==> src/rtl/orv64_param_pkg.sv <==
// Purpose: shared ORV64 sizing parameters and small ID types.
// Latency: n/a (types only).
// Backpressure: n/a.
package orv64_param_pkg;

    localparam int N_REQ_MAX = 8;

    typedef logic [$clog2(N_REQ_MAX)-1:0] orv64_l2_arb_req_id_t;

endpackage

==> src/rtl/orv64_typedef_pkg.sv <==
// Purpose: shared ORV64 L2 request/response payload types.
// Latency: n/a (types only).
// Backpressure: n/a.
package orv64_typedef_pkg;

    typedef enum logic [1:0] {
        REQ_READ  = 2'd0,
        REQ_WRITE = 2'd1,
        REQ_LR    = 2'd2,
        REQ_SC    = 2'd3
    } cpu_req_type_t;

    typedef struct packed {
        cpu_req_type_t req_type;
        logic [39:0]   addr;
        logic [63:0]   data;
        logic [7:0]    mask;
    } cpu_req_t;

    typedef struct packed {
        logic [63:0] data;
        logic        err;
    } cpu_resp_t;

endpackage

==> src/rtl/orv64_l2_arb_order_fifo.sv <==
// Purpose: register-based order FIFO holding requester IDs of in-flight L2 requests.
// Latency: head visible the cycle after push into an empty FIFO; pop frees the slot next cycle.
// Backpressure: push ignored when full, pop ignored when empty; owner gates with full/empty.
module orv64_l2_arb_order_fifo #(
    parameter int DEPTH = 8,
    parameter int WIDTH = 3,
    localparam int AW   = $clog2(DEPTH),
    localparam int CW   = $clog2(DEPTH + 1)
) (
    input  logic             clk,
    input  logic             rst,
    input  logic             push,
    input  logic [WIDTH-1:0] push_dat,
    input  logic             pop,
    output logic             full,
    output logic             empty,
    output logic [WIDTH-1:0] head,
    output logic [CW-1:0]    cnt
);

    logic [AW:0]      wr_ptr;
    logic [AW:0]      rd_ptr;
    logic [WIDTH-1:0] mem [DEPTH];
    logic             push_ok;
    logic             pop_ok;

    assign push_ok = push && !full;
    assign pop_ok  = pop && !empty;

    // Extra wrap bit distinguishes full from empty when the index bits match.
    assign empty = (wr_ptr == rd_ptr);
    assign full  = (wr_ptr[AW] != rd_ptr[AW]) && (wr_ptr[AW-1:0] == rd_ptr[AW-1:0]);
    assign cnt   = CW'(wr_ptr - rd_ptr);
    assign head  = mem[rd_ptr[AW-1:0]];

    always_ff @(posedge clk or posedge rst) begin
        if (rst) begin
            wr_ptr <= '0;
            rd_ptr <= '0;
        end else begin
            if (push_ok) wr_ptr <= wr_ptr + (AW+1)'(1);
            if (pop_ok)  rd_ptr <= rd_ptr + (AW+1)'(1);
        end
    end

    always_ff @(posedge clk) begin
        if (push_ok) mem[wr_ptr[AW-1:0]] <= push_dat;
    end

endmodule

==> src/rtl/orv64_l2_port_arb.sv <==
// Purpose: round-robin share of one L2 cpu_req/cpu_resp port with in-order response steering.
// Latency: 0-cycle request grant and 0-cycle response steering (both combinational).
// Backpressure: grant locks while L2 stalls; requests blocked at MAX_OUTST; head owner's resp_ready stalls L2.
module orv64_l2_port_arb
    import orv64_typedef_pkg::*;
    import orv64_param_pkg::*;
#(
    parameter int N_REQ     = 4,
    parameter int MAX_OUTST = 8
) (
    input  logic                           clk,
    input  logic                           rst,
    input  logic [N_REQ-1:0]               req_valid,
    output logic [N_REQ-1:0]               req_ready,
    input  cpu_req_t                       req [N_REQ],
    output logic [N_REQ-1:0]               resp_valid,
    input  logic [N_REQ-1:0]               resp_ready,
    output cpu_resp_t                      resp [N_REQ],
    output logic                           l2_req_valid,
    input  logic                           l2_req_ready,
    output cpu_req_t                       l2_req,
    input  logic                           l2_resp_valid,
    output logic                           l2_resp_ready,
    input  cpu_resp_t                      l2_resp,
    output logic [$clog2(MAX_OUTST+1)-1:0] outst_cnt,
    output logic                           err_orphan_resp
);

    localparam int GW = $clog2(N_REQ);

    logic [GW-1:0]        last_gnt;
    logic [GW-1:0]        lock_id;
    logic                 lock_vld;
    logic [GW-1:0]        rr_gnt;
    logic [GW-1:0]        rr_cand;
    logic [GW-1:0]        gnt;
    logic [GW-1:0]        head_id;
    orv64_l2_arb_req_id_t fifo_head;
    logic                 fifo_full;
    logic                 fifo_empty;
    logic                 push;
    logic                 pop;

    // Walk from the farthest candidate back to last_gnt+1 so the nearest valid one wins.
    always_comb begin
        rr_gnt  = last_gnt;
        rr_cand = last_gnt;
        for (int i = N_REQ; i >= 1; i--) begin
            rr_cand = GW'((int'(last_gnt) + i) % N_REQ);
            if (req_valid[rr_cand]) rr_gnt = rr_cand;
        end
    end

    assign gnt          = lock_vld ? lock_id : rr_gnt;
    assign l2_req_valid = (|req_valid) && !fifo_full && !rst;
    assign l2_req       = req[gnt];
    assign push         = l2_req_valid && l2_req_ready;
    assign req_ready    = push ? (N_REQ'(1) << gnt) : '0;

    assign head_id       = fifo_head[GW-1:0];
    assign resp_valid    = (l2_resp_valid && !fifo_empty) ? (N_REQ'(1) << head_id) : '0;
    assign l2_resp_ready = fifo_empty ? 1'b1 : resp_ready[head_id];
    assign pop           = l2_resp_valid && l2_resp_ready && !fifo_empty;

    for (genvar g = 0; g < N_REQ; g++) begin : g_resp
        assign resp[g] = l2_resp;
    end

    always_ff @(posedge clk or posedge rst) begin
        if (rst) begin
            last_gnt        <= GW'(N_REQ - 1);
            lock_vld        <= 1'b0;
            lock_id         <= '0;
            err_orphan_resp <= 1'b0;
        end else begin
            if (push) begin
                last_gnt <= gnt;
                lock_vld <= 1'b0;
            end else if (l2_req_valid) begin
                lock_vld <= 1'b1;
                lock_id  <= gnt;
            end
            if (l2_resp_valid && fifo_empty) err_orphan_resp <= 1'b1;
        end
    end

    orv64_l2_arb_order_fifo #(
        .DEPTH (MAX_OUTST),
        .WIDTH ($bits(orv64_l2_arb_req_id_t))
    ) u_order_fifo (
        .clk      (clk),
        .rst      (rst),
        .push     (push),
        .push_dat (orv64_l2_arb_req_id_t'(gnt)),
        .pop      (pop),
        .full     (fifo_full),
        .empty    (fifo_empty),
        .head     (fifo_head),
        .cnt      (outst_cnt)
    );

endmodule

==> config.mk <==
export PLATFORM = ihp-sg13g2
export DESIGN_NAME = orv64_l2_port_arb
export DESIGN_NICKNAME = d
export VERILOG_FILES = /design/src/rtl/orv64_param_pkg.sv /design/src/rtl/orv64_typedef_pkg.sv /design/src/rtl/orv64_l2_arb_order_fifo.sv /design/src/rtl/orv64_l2_port_arb.sv
export SDC_FILE = /design/constraint.sdc
export NUM_CORES = 1
export LEC_CHECK = 0
export ABC_CLOCK_PERIOD_IN_PS = 1500
export BUFFER_PORTS_ARGS = -buffer_cell sg13g2_buf_4
export CAP_MARGIN = 20
export CORE_AREA = 25 25 289 292
export DETAILED_ROUTE_END_ITERATION = 16
export DIE_AREA = 0 0 314 317
export PLACE_DENSITY = 0.48
export SLEW_MARGIN = 20
export SYNTH_ARGS = -nofsm -noshare
export SYNTH_HDL_FRONTEND = slang
export SYNTH_SLANG_ARGS = --single-unit
==> constraint.sdc <==
create_clock -name clk -period 1.5 [get_ports clk]
set_input_delay 0.075 -clock clk [delete_from_list [all_inputs] [get_ports clk]]
set_output_delay 0.075 -clock clk [all_outputs]
set_load 0.05 [all_outputs]
# [After elaboration in Yosys (flattened, before gate mapping)]
# Memory sizes are Yosys's and may differ from the RTL's.
# Index checks and enable logic that the tools add are counted.
[totals] elab_cells=68 memories=1 register_bits=14 ram_bits=16
[memory_table] name="u_order_fifo.mem" depth=8 width=2 read_ports=1 rd_ports_with_merged_regs=0 wr=1 line="orv64_l2_arb_order_fifo.sv:23" source="logic [WIDTH-1:0] mem [DEPTH];"
[op_classes] n_lt_le_gt_ge=6 muxes=25 eq_ne=3 n_reduce_logical=16 shifts=2 bitwise_logic=2 addsub=7
[op_table] cell="binary-select mux 114 bit (select 2 bit)" count=1
[op_table] cell="two-way mux 114 bit" count=2
[op_table] cell="< comparator 2 x 3 -> 1 bit, second input constant" count=5
[op_table] cell="binary-select mux 1 bit (select 2 bit)" count=5
[op_table] cell="logical AND 1 bit" count=10
[op_table] cell="two-way mux 1 bit" count=10
[op_table] cell="two-way mux 2 bit" count=5
[op_table] cell="adder 4 x 1 -> 4 bit, second input constant" count=2
[op_table] cell="two-way mux 4 bit" count=2
[op_table] cell="left shift 1 x 2 -> 4 bit, first input constant" count=2
[op_table] cell="adder 2 x 1 -> 2 bit, second input constant" count=2
[op_table] cell="adder 2 bit, second input constant" count=2
[op_table] cell="== test 4 bit" count=1
[op_table] cell="OR reduction 4 bit" count=1
[op_table] cell="subtractor 4 bit" count=1
[op_table] cell="== test 3 bit" count=1
[op_table] cell="greater-or-equal comparator 3 bit, second input constant" count=1
[op_table] cell="zero test 1 bit" count=3
[op_table] cell="NOT 2 -> 3 bit" count=1
[op_table] cell="AND reduction 2 bit" count=1
[op_table] cell="nonzero test 2 bit" count=1
[op_table] cell="inequality test 1 bit" count=1
[op_table] cell="NOT 1 bit" count=1

# [Logic depth before layout (Yosys ltp)]
# Gate-level depths: netlist of the first run.
[depth] ltp_word=12 depth_mapped=9

# [Cells and area by module]
# From an unflattened synthesis of the first run, not the netlist that was laid out.
[unflattened] hier_cells=2234 hier_area_um2=25566.6
[modules_own_cells] mod="orv64_l2_port_arb" cells_per_inst=2095 instances=1 area_per_inst_um2=22447.7 seq_area_each_um2=293.9
[modules_own_cells] mod="orv64_l2_arb_order_fifo" cells_per_inst=139 instances=1 area_per_inst_um2=3119.0 seq_area_each_um2=1567.6

# [Least setup slack after synthesis of the first run]
# OpenSTA, ideal clock, no wires.
[synth_timing] path_kind="reg2out" start="reg last_gnt[1]" end="out req_ready[0]" required_ps=1425 slack_ps=12 arrival_time_ps=1413 stages_incl_launch_ff=9 n_path_buf=3 path_cell_list="dfrbpq_1 buf_8 mux2_1 nand2_1 nand3_1 mux2_1 buf_1 buf_1 nor3_1"
[synth_via] elab_chain_len=10
[synth_rtl] item="from (decl)" line="orv64_l2_port_arb.sv:31" source="logic [GW-1:0] last_gnt;"
[synth_rtl] item="from (signal assigned)" line="orv64_l2_port_arb.sv:71" source="last_gnt <= GW'(N_REQ - 1);"
[synth_rtl] item="from (signal assigned)" line="orv64_l2_port_arb.sv:77" source="last_gnt <= gnt;"
[synth_rtl] item="adder 2 x 1 -> 2 bit" line="orv64_l2_port_arb.sv:49" source="rr_cand = GW'((int'(last_gnt) + i) % N_REQ);"
[synth_rtl] item="binary-select mux 1 bit (select 2 bit)" line="orv64_l2_port_arb.sv:50" source="if (req_valid[rr_cand]) rr_gnt = rr_cand;"
[synth_rtl] item="two-way mux 1 bit (not written as such)" line="orv64_l2_port_arb.sv:50"
[synth_rtl] item="two-way mux 2 bit (3 in a row)" line="orv64_l2_port_arb.sv:50"
[synth_rtl] item="two-way mux 2 bit *" line="orv64_l2_port_arb.sv:50"
[synth_rtl] item="two-way mux 2 bit *" line="orv64_l2_port_arb.sv:54" source="assign gnt = lock_vld ? lock_id : rr_gnt;"
[synth_rtl] item="left shift 1 x 2 -> 4 bit *" line="orv64_l2_port_arb.sv:58" source="assign req_ready = push ? (N_REQ'(1) << gnt) : '0;"
[synth_rtl] item="two-way mux 4 bit *" line="orv64_l2_port_arb.sv:58"
[synth_rtl] item="to (decl)" line="orv64_l2_port_arb.sv:14" source="output logic [N_REQ-1:0] req_ready,"
# Mark *: on every way between the ends. The rest lies on a longest branch, timed or not. The select of a mux whose other input is x is not followed.

==> results of run 1 <==
[logic make-up (layout without fill, tap and decap cells)]
| logic type | Yosys count | in the layout | share of synthesized area [%] |
|---|---|---|---|
| AO/OA/AOI/OAI | 14 | 14 | 1.35 |
| XOR/XNOR | 15 | 15 | 2.13 |
| other | 1 | 16 | 0.0710 |
| AND/OR/NAND/NOR | 60 | 60 | 6.30 |
| buffers and inverters | 312 | 730 | 27.0 |
| multiplexers | 145 | 145 | 48.8 |
| flip-flops | 30 | 30 | 14.4 |
[Yosys cell counts]
master    instances  area share [%]
nor2b_1           5            0.44
nand3b_1          1            0.12
nor4_1            4            0.43
inv_1             8            0.43
nand3_1           3            0.27
xor2_1            3            0.43
nor4_2            2            0.43
inv_2             1           0.071
a22oi_1           4            0.42
and2_1            3            0.27
o21ai_1           6            0.53
dfrbpq_1         30              14
buf_1           265              19
buf_16            3             1.3
nor3_1            7            0.62
and4_1            4            0.57
tiehi             1           0.071
nand2b_1          6            0.53
a21oi_1           3            0.27
and3_1            3            0.37
nor2_1            4            0.28
nand2_1           6            0.43
nand4_1           3            0.32
buf_8            21             4.8
buf_4             4            0.57
mux4_1          118              44
mux2_1           27             4.8
or2_1             3            0.27
a21o_1            1            0.12
xnor2_1          12             1.7
nor3_2            6            0.96
buf_2            10            0.89
[how the worst min path moves through the flow]
| stage | start | to | slack, ps | cells after the start |
|---|---|---|---|---|
| after floorplan | l2_req_ready | u_order_fifo.wr_ptr[1] | 200 | 2 |
| after global routing | l2_req_ready | u_order_fifo.wr_ptr[1] | 100 | 3 |
| after detailed placement | l2_resp[4] | resp[134] | 150 | 0 |
| after global placement | l2_resp[4] | resp[134] | 150 | 0 |
| final | l2_req_ready | u_order_fifo.wr_ptr[1] | 120 | 3 |
| after CTS | l2_req_ready | u_order_fifo.wr_ptr[1] | 110 | 3 |
[routing by layer]
metal   track usage, %  up-vias  wire (um)  share of wire [%]
Metal4           0.359       16        855                1.4
Metal3            12.9      106      27800                 44
Metal1               -     2870          -                  -
Metal5           0.451        -        957                1.5
Metal2            18.8     2999      33700                 53
[stage by stage]
step	util, %	setup TNS [ps]	cells
final	27.1	-7200	1010
after global routing	27.1	-21430	1010
after CTS	26.6	-10990	1001
after detailed placement	25.1	-924	973
after global placement	25.1	-911	973
after floorplan	-	0	592
[flip-flops by register name, indices dropped and copies added, names as in the netlist]
signal               flops
err_orphan_resp          1
last_gnt                 2
lock_id                  2
lock_vld                 1
u_order_fifo.mem        16
u_order_fifo.rd_ptr      4
u_order_fifo.wr_ptr      4
[worst max-delay path, delay by kind of cell (launching register included)]
family | cells | cell delay, ps
buffers and inverters | 4 | 440
multiplexers | 2 | 400
flip-flops | 1 | 200
AO/OA/AOI/OAI | 1 | 170
AND/OR/NAND/NOR | 2 | 140
[repair_timing]
item / in CTS / in global routing
pin swaps: 4 / 5
setup buffers: 17 / 10
resized for setup: 72 / 36
endpoints found under the setup margin: 120 / 121
[area by class of cell]
| class | instances | area [sq um] | area share (%) |
|---|---|---|---|
| Timing Repair Buffer | 710 | 11000 | 58.3 |
| Multi-Input combinational cell | 234 | 6020 | 31.8 |
| Sequential cell | 30 | 1480 | 7.80 |
| Clock buffer | 9 | 212 | 1.12 |
| Tie cell | 16 | 116 | 0.614 |
| Inverter | 9 | 50.8 | 0.269 |
| Clock inverter | 2 | 10.9 | 0.0576 |
[cells in the final DEF, fill, tap and decap left out, types with 2 or more instances in the layout]
| cell | synthesis | final |
|---|---|---|
| buf_4 | 4 | 571 |
| mux4_1 | 118 | 118 |
| buf_8 | 21 | 73 |
| buf_1 | 265 | 42 |
| dfrbpq_1 | 30 | 27 |
| mux2_1 | 27 | 24 |
| buf_16 | 3 | 17 |
| buf_2 | 10 | 16 |
| tiehi | 1 | 16 |
| xnor2_1 | 12 | 12 |
| inv_1 | 8 | 10 |
| nor3_2 | 6 | 8 |
| nand2_1 | 6 | 6 |
| o21ai_1 | 6 | 6 |
| nand2b_1 | 6 | 6 |
| nor2b_1 | 5 | 5 |
| nor3_1 | 7 | 5 |
| nor4_1 | 4 | 4 |
| and4_1 | 4 | 4 |
| a22oi_1 | 4 | 4 |
| nor2_1 | 4 | 3 |
| nand3_1 | 3 | 3 |
| mux2_2 | 0 | 3 |
| xor2_1 | 3 | 3 |
| nand4_1 | 3 | 3 |
| or2_1 | 3 | 3 |
| and3_1 | 3 | 3 |
| and2_1 | 3 | 3 |
| dfrbpq_2 | 0 | 3 |
| a21oi_2 | 0 | 2 |
| nor4_2 | 2 | 2 |
==> out/metrics.csv, run 1 <==
metric,value,unit
"Seq/Total Area, Yosys",14.4,%
syn avg cell area,17.7,sq um
placed standard-cell area,17500,sq um
Setup crit end,l2_req[2],
Port Buffers,596,
DRC,0,
Worst-Skew Late Latency,170,ps
total die area,99500,sq um
hold slack,116,ps
critical path's most frequent cell,buf_8,
DR iter-0 viols,299,
outcome,"finished, violations left",
Syn Inst Count,577,
antenna diode count,0,
Worst Tran Pin Value,248,ps
Slowest cell on crit path,mux4_1,
R2R Path End,u_order_fifo.mem[3][0],
CTS HTree Levels,3,
first-pass GRT wire length,80600,um
crit end category,output port,
register bit total from synthesis,30,
register-to-register setup slack,120,ps
drt wl/cell,62.6,um
Root Buffer,buf_8,
Num Clock Sinks,30,
Layout fillers,4632,
unrepaired setup endpoints after global routing,yes,
drt pass-1 iters,4,
GP Congestion,0.621,
Worst Path Max Fanout,6,
Final min period,1610,ps
CORE AREA,69700,sq um
Worst R2R Path Depth,9,
CTS tree,done,
Pins Over Slew Limit,0,
CP max stage delay,230,ps
hold_buf cts,0,
TritonCTS Buffers,9,
arrival time at the worst endpoint,1530,ps
# rows,70,
GRT overflow,0,
final antenna-violating net count,0,
initial core utilization,14.7,%
max_slew headroom,90.1,%
initial antenna violation count,0,
Ports,922,
largest net degree at the start of global routing,9,
setup violators final,111,
WS Path Type,reg2out,
fin worst setup slack,-107,ps
final hold vios,0,
DR vias/cell,5.93,
layout cell share with drive strength beyond 1,69.0,%
synth-to-layout area growth,85.0,%
Worst Skew,2.64,ps
Die H,317,um
Crit. Startpoint,last_gnt[1],
fmax,0.622,GHz
Post-Synthesis Cell Area,10200,sq um
crit path cell chain,mux2_1 > nand2_1 > nand3_1 > o21ai_1 > buf_8 > buf_2 > buf_16 > mux4_1 > buf_8,
"Design Area, Final",18900,sq um
total track usage,7.98,%
count of cell types in the netlist,32,
CP Launch Type,register,
CP required,1420,ps
post-place setup slack,-60.7,ps
Final period util,107,%
fin nets,1543,
R2R Path Start,last_gnt[1],
Tapcells,0,
Max-Cap Viols,0,
routed vias,5991,
total length of routed wires,63200,um
Hold WC Path Type,in2reg,
clock buffer depth,2,
number of global-route vias before repair,7186,
failing checks,negative setup slack,
dpl hpwl,58800,um
pins over their fanout limit,0,
Chip Width,314,um
clock-pin slew on the worst setup and hold paths,30,ps
Synth warnings,1,
Power of run 1 is not shown: default switching activity piles up to over one toggle a cycle in this logic, so the estimate is an artifact.
==> run 2: changes to the inputs <==
--- a/config.mk
+++ b/config.mk
@@ -12,6 +12,7 @@
 export DETAILED_ROUTE_END_ITERATION = 16
 export DIE_AREA = 0 0 314 317
 export PLACE_DENSITY = 0.48
+export SKIP_CTS_REPAIR_TIMING = 1
 export SLEW_MARGIN = 20
 export SYNTH_ARGS = -nofsm -noshare
 export SYNTH_HDL_FRONTEND = slang
==> out/metrics.csv, run 2 (same netlist as run 1, synthesis figures left out) <==
metric,value,unit,change
final hold vios,0,,unchanged
GRT overflow,0,,unchanged
Num Clock Sinks,30,,unchanged
Hold WC Path Type,in2reg,,
Worst Tran Pin Value,250,ps,+2.33 ps
"Design Area, Final",18800,sq um,-0.72%
outcome,"finished, violations left",,
CP required,1420,ps,about the same
dpl hpwl,58800,um,unchanged
Pins Over Slew Limit,0,,unchanged
Worst Path Max Fanout,6,,unchanged
Final period util,107,%,about the same
largest net degree at the start of global routing,9,,unchanged
register-to-register setup slack,140,ps,+20 ps
CTS tree,done,,
layout cell share with drive strength beyond 1,68.7,%,-0.28 points
DR vias/cell,5.96,,+0.53%
failing checks,negative setup slack,,
max_slew headroom,90.0,%,-0.093 points
Worst Skew,2.08,ps,-0.562 ps
setup TNS,-8220,ps,-1020 ps
Chip Width,314,um,unchanged
Port Buffers,596,,unchanged
clock-pin slew on the worst setup and hold paths,30,ps,about the same
first-pass GRT wire length,79700,um,-1.1%
# rows,70,,unchanged
Layout fillers,4637,,+0.11%
GP Congestion,0.621,,unchanged
Max-Cap Viols,0,,unchanged
unrepaired setup endpoints after global routing,yes,,
antenna diode count,0,,unchanged
Metal4 WL post-DR,1040,um,+21%
Metal2 WL,33400,um,-0.94%
initial antenna violation count,0,,unchanged
Worst-Skew Late Latency,170,ps,about the same
multi-input logic area,6010,sq um,about the same
register area,1480,sq um,unchanged
CTS HTree Levels,3,,unchanged
TritonCTS Buffers,9,,unchanged
drt pass-1 iters,4,,unchanged
Root Buffer,buf_8,,
initial core utilization,14.7,%,unchanged
fin worst setup slack,-107,ps,+0.191 ps
DR iter-0 viols,274,,-8.4%
setup violators final,112,,+0.90%
CORE AREA,69700,sq um,unchanged
CP Launch Type,register,,
hold slack,111,ps,-4.98 ps
routed vias,5987,,-0.067%
drt wl/cell,62.8,um,+0.28%
fmax,0.622,GHz,about the same
WS Path Type,reg2out,,
pins over their fanout limit,0,,unchanged
"commonest cells after routing, fill and taps aside","buf_4, mux4_1, buf_8",,
DRC,0,,unchanged
fin nets,1537,,-0.39%
Metal3 Wirelength,27600,um,-0.42%
final antenna-violating net count,0,,unchanged
total track usage,7.90,%,-0.077 points
total die area,99500,sq um,unchanged
Die H,317,um,unchanged
"commonest non-fill, non-tap cell in the layout",buf_4,,
Cell Count Post-Placement,973,,unchanged
number of global-route vias before repair,7137,,-0.68%
Final min period,1610,ps,-0.191 ps
Tapcells,0,,unchanged
synth-to-layout area growth,83.7,%,
placed standard-cell area,17500,sq um,unchanged
clock buffer depth,2,,unchanged
Ports,922,,unchanged
total length of routed wires,63000,um,-0.32%
crit end category,output port,,
max FFs per register,16,,unchanged
fin cells,1004,,-0.59%
arrival time at the worst endpoint,1530,ps,about the same
-- run 2: layout make-up --
class                           instances  area share (%)
Clock buffer                            9            1.13
Multi-Input combinational cell        234            32.0
Timing Repair Buffer                  704            58.0
Inverter                                9           0.271
Sequential cell                        30            7.86
Clock inverter                          2          0.0580
Tie cell                               16           0.619
-- run 2: path summary, 6_finish.rpt --
path,start,cells past startpoint,endpoint
max,last_gnt[1],11,l2_req[93]
min,l2_req_ready,3,u_order_fifo.wr_ptr[1]
max reg2reg,u_order_fifo.rd_ptr[0],8,u_order_fifo.rd_ptr[2]
min reg2reg,err_orphan_resp,1,err_orphan_resp
max in group asynchronous,rst,3,u_order_fifo.wr_ptr[2]
min in group asynchronous,rst,2,err_orphan_resp
-- run 2: per-stage QoR --
step | util (%) | setup WS [ps]
2_1_floorplan | - | 11.7
3_3_place_gp | 25.1 | -59.9
3_5_place_dp | 25.1 | -60.7
4_1_cts | 25.4 | -266
5_1_grt | 26.9 | -236
6_report | 26.9 | -107
-- run 2: worst max-delay path, cell delays in order (launching register included) --
cell and delay, ps:
dfrbpq_2 200, buf_2 90, a21oi_1 70, nor3_1 40
or2_1 110, o21ai_1 100, buf_2 130, buf_16 100
buf_1 80, buf_8 90, mux4_1 250, buf_8 110
-- run 2: metal layers --
metal   track usage [%]  vias to the layer above  share of wire [%]
Metal4            0.452                       20                1.6
Metal1                -                     2860                  -
Metal5            0.475                        -                1.6
Metal3             12.7                       96                 44
Metal2             18.5                     3011                 53
Power of run 2 is left out for the same reason.
==> run 3: changes to the inputs <==
--- a/config.mk
+++ b/config.mk
@@ -11,6 +11,7 @@
 export CORE_AREA = 25 25 289 292
 export DETAILED_ROUTE_END_ITERATION = 16
 export DIE_AREA = 0 0 314 317
+export GPL_TIMING_DRIVEN = 0
 export PLACE_DENSITY = 0.48
 export SKIP_CTS_REPAIR_TIMING = 1
 export SLEW_MARGIN = 20
==> out/metrics.csv, run 3 (same netlist as run 1, synthesis figures left out) <==
metric,value,unit,change
outcome,"finished, violations left",,
failing checks,negative setup slack,,
Cell Pwr Density,950,nW/um^2,
Max-Cap Viols,0,,unchanged
Metal2 WL,46200,um,+38%
Die H,317,um,unchanged
Metal4 WL post-DR,2030,um,+96%
"commonest non-fill, non-tap cell in the layout",buf_4,,
Pins Over Slew Limit,0,,unchanged
WS Path Type,reg2out,,
hold slack,110,ps,-0.256 ps
setup TNS,-30270,ps,-22050 ps
TritonCTS Buffers,9,,unchanged
fin nets,2086,,+36%
Util after Layout,37.1,%,+10 points
initial antenna violation count,0,,unchanged
CP required,1420,ps,about the same
initial core utilization,14.7,%,unchanged
worst vdd ir,0.0255,V,
DR vias/cell,5.23,,-12%
Port Buffers,856,,+44%
total track usage,11.1,%,+3.2 points
CP Launch Type,register,,
Buf/Inv on CP,6,,unchanged
first-pass GRT wire length,109000,um,+37%
antenna diode count,0,,unchanged
Total Power,24.6,mW,
total length of routed wires,88000,um,+40%
Chip Width,314,um,unchanged
final antenna-violating net count,0,,unchanged
CP max stage delay,270,ps,+20 ps
GRT overflow,0,,unchanged
clock buffer depth,2,,unchanged
Worst Tran Pin Value,260,ps,+9.63 ps
DR iter-0 viols,422,,+54%
CTS HTree Levels,3,,unchanged
fmax,0.536,GHz,-14%
Metal3 Wirelength,39500,um,+43%
Ports,922,,unchanged
unrepaired setup endpoints after global routing,yes,,
largest net degree at the start of global routing,9,,unchanged
CTS tree,done,,
Num Clock Sinks,30,,unchanged
max_slew headroom,89.6,%,-0.38 points
clock-pin slew on the worst setup and hold paths,30,ps,about the same
synth-to-layout area growth,153,%,
arrival time at the worst endpoint,1790,ps,+260 ps
GP Congestion,0.728,,+17%
final hold vios,0,,unchanged
Cell Count Post-Placement,1485,,+53%
Final period util,124,%,+17 points
dpl hpwl,83000,um,+41%
Worst-Skew Late Latency,170,ps,about the same
CORE AREA,69700,sq um,unchanged
crit path cell chain,buf_8 > mux2_1 > nand2_2 > nand3_1 > o21ai_1 > buf_8 > buf_16 > buf_16 > buf_2 > mux4_1 > buf_8,,
Worst Skew,3.56,ps,+1.48 ps
Final min period,1870,ps,+259 ps
crit end category,output port,,
Tapcells,0,,unchanged
pins over their fanout limit,0,,unchanged
LEAKAGE,3070,nW,
"Largest delay share family, worst path",buffers and inverters,,
setup violators final,119,,+6.3%
Slowest cell on crit path,o21ai_1,,
DRC,0,,unchanged
number of global-route vias before repair,9027,,+26%
Hold WC Path Type,in2reg,,
max FFs per register,16,,unchanged
drt pass-1 iters,4,,unchanged
critical path's most frequent cell,buf_8,,
# rows,70,,unchanged
"commonest cells after routing, fill and taps aside","buf_4, buf_1, mux4_1",,
fin worst setup slack,-366,ps,-259 ps
Root Buffer,buf_8,,
Worst Path Max Fanout,8,,+2
routed vias,8129,,+36%
drt wl/cell,56.7,um,-9.7%
total die area,99500,sq um,unchanged
layout cell share with drive strength beyond 1,63.7,%,-5.0 points
fin cells,1553,,+55%
==> run 3: cell count changes in the layout (fill, tap and decap cells not counted), moves of 2 or more <==
cell and delta:
buf_1 +255, buf_16 +22, buf_4 +243, buf_8 +29, mux2_1 -2, mux2_2 +2
nor3_1 -3, nor3_2 +3
==> run 3: area by class of cell <==
cell class                 count  area (sq um)
buffer                       293          2840
sequential                    30          1480
clock inverter                 2          10.9
timing repair buffer         960         15100
fill                        4408         43900
inverter                       9          50.8
multi-input combinational    234          6040
tie                           16           116
clock buffer                   9           212
==> run 3: per-layer routing <==
layer   track usage (%)  part of all wire, %  vias up
Metal1                -                    -     3971
Metal2             26.5                   52     3992
Metal3             18.1                   45      158
Metal4            0.287                  2.3        8
Metal5            0.131                 0.40        -
==> run 3: tightest hold or removal path: cells and delay by family <==
kind                      cells  cell delay [ps]
buffers and inverters         1               60
xor gates and xnor gates      1               60
and+or+nand+nor               1               50
==> run 3: through the flow <==
step	setup WS (ps)	cell area [sq um]
after global routing	-492	25900
after CTS	-1190	23200
after detailed placement	-989	23000
final	-366	25900
after floorplan	11.7	10300
after global placement	-210	22800
==> run 3: path summary, 6_finish.rpt <==
check,startpoint,endpoint,slack [ps],depth (start not counted)
worst min register to register,err_orphan_resp,err_orphan_resp,280,1
max in group asynchronous,rst,lock_id[0],850,4
worst min-delay path,l2_req_ready,u_order_fifo.wr_ptr[1],110,3
worst max-delay path,last_gnt[1],l2_req[5],-370,11
worst max register to register,last_gnt[1],last_gnt[0],-30,11
min in group asynchronous,rst,u_order_fifo.rd_ptr[2],350,3
==> run 3: report_power, final <==
part / internal, mW / total [mW] / switching, mW
Clock: 0.443 / 0.678 / 0.233
Sequential: 1.59 / 1.75 / 0.155
Combinational: 11.9 / 22.1 / 10.2
Power figures use the tool's default switching activity.
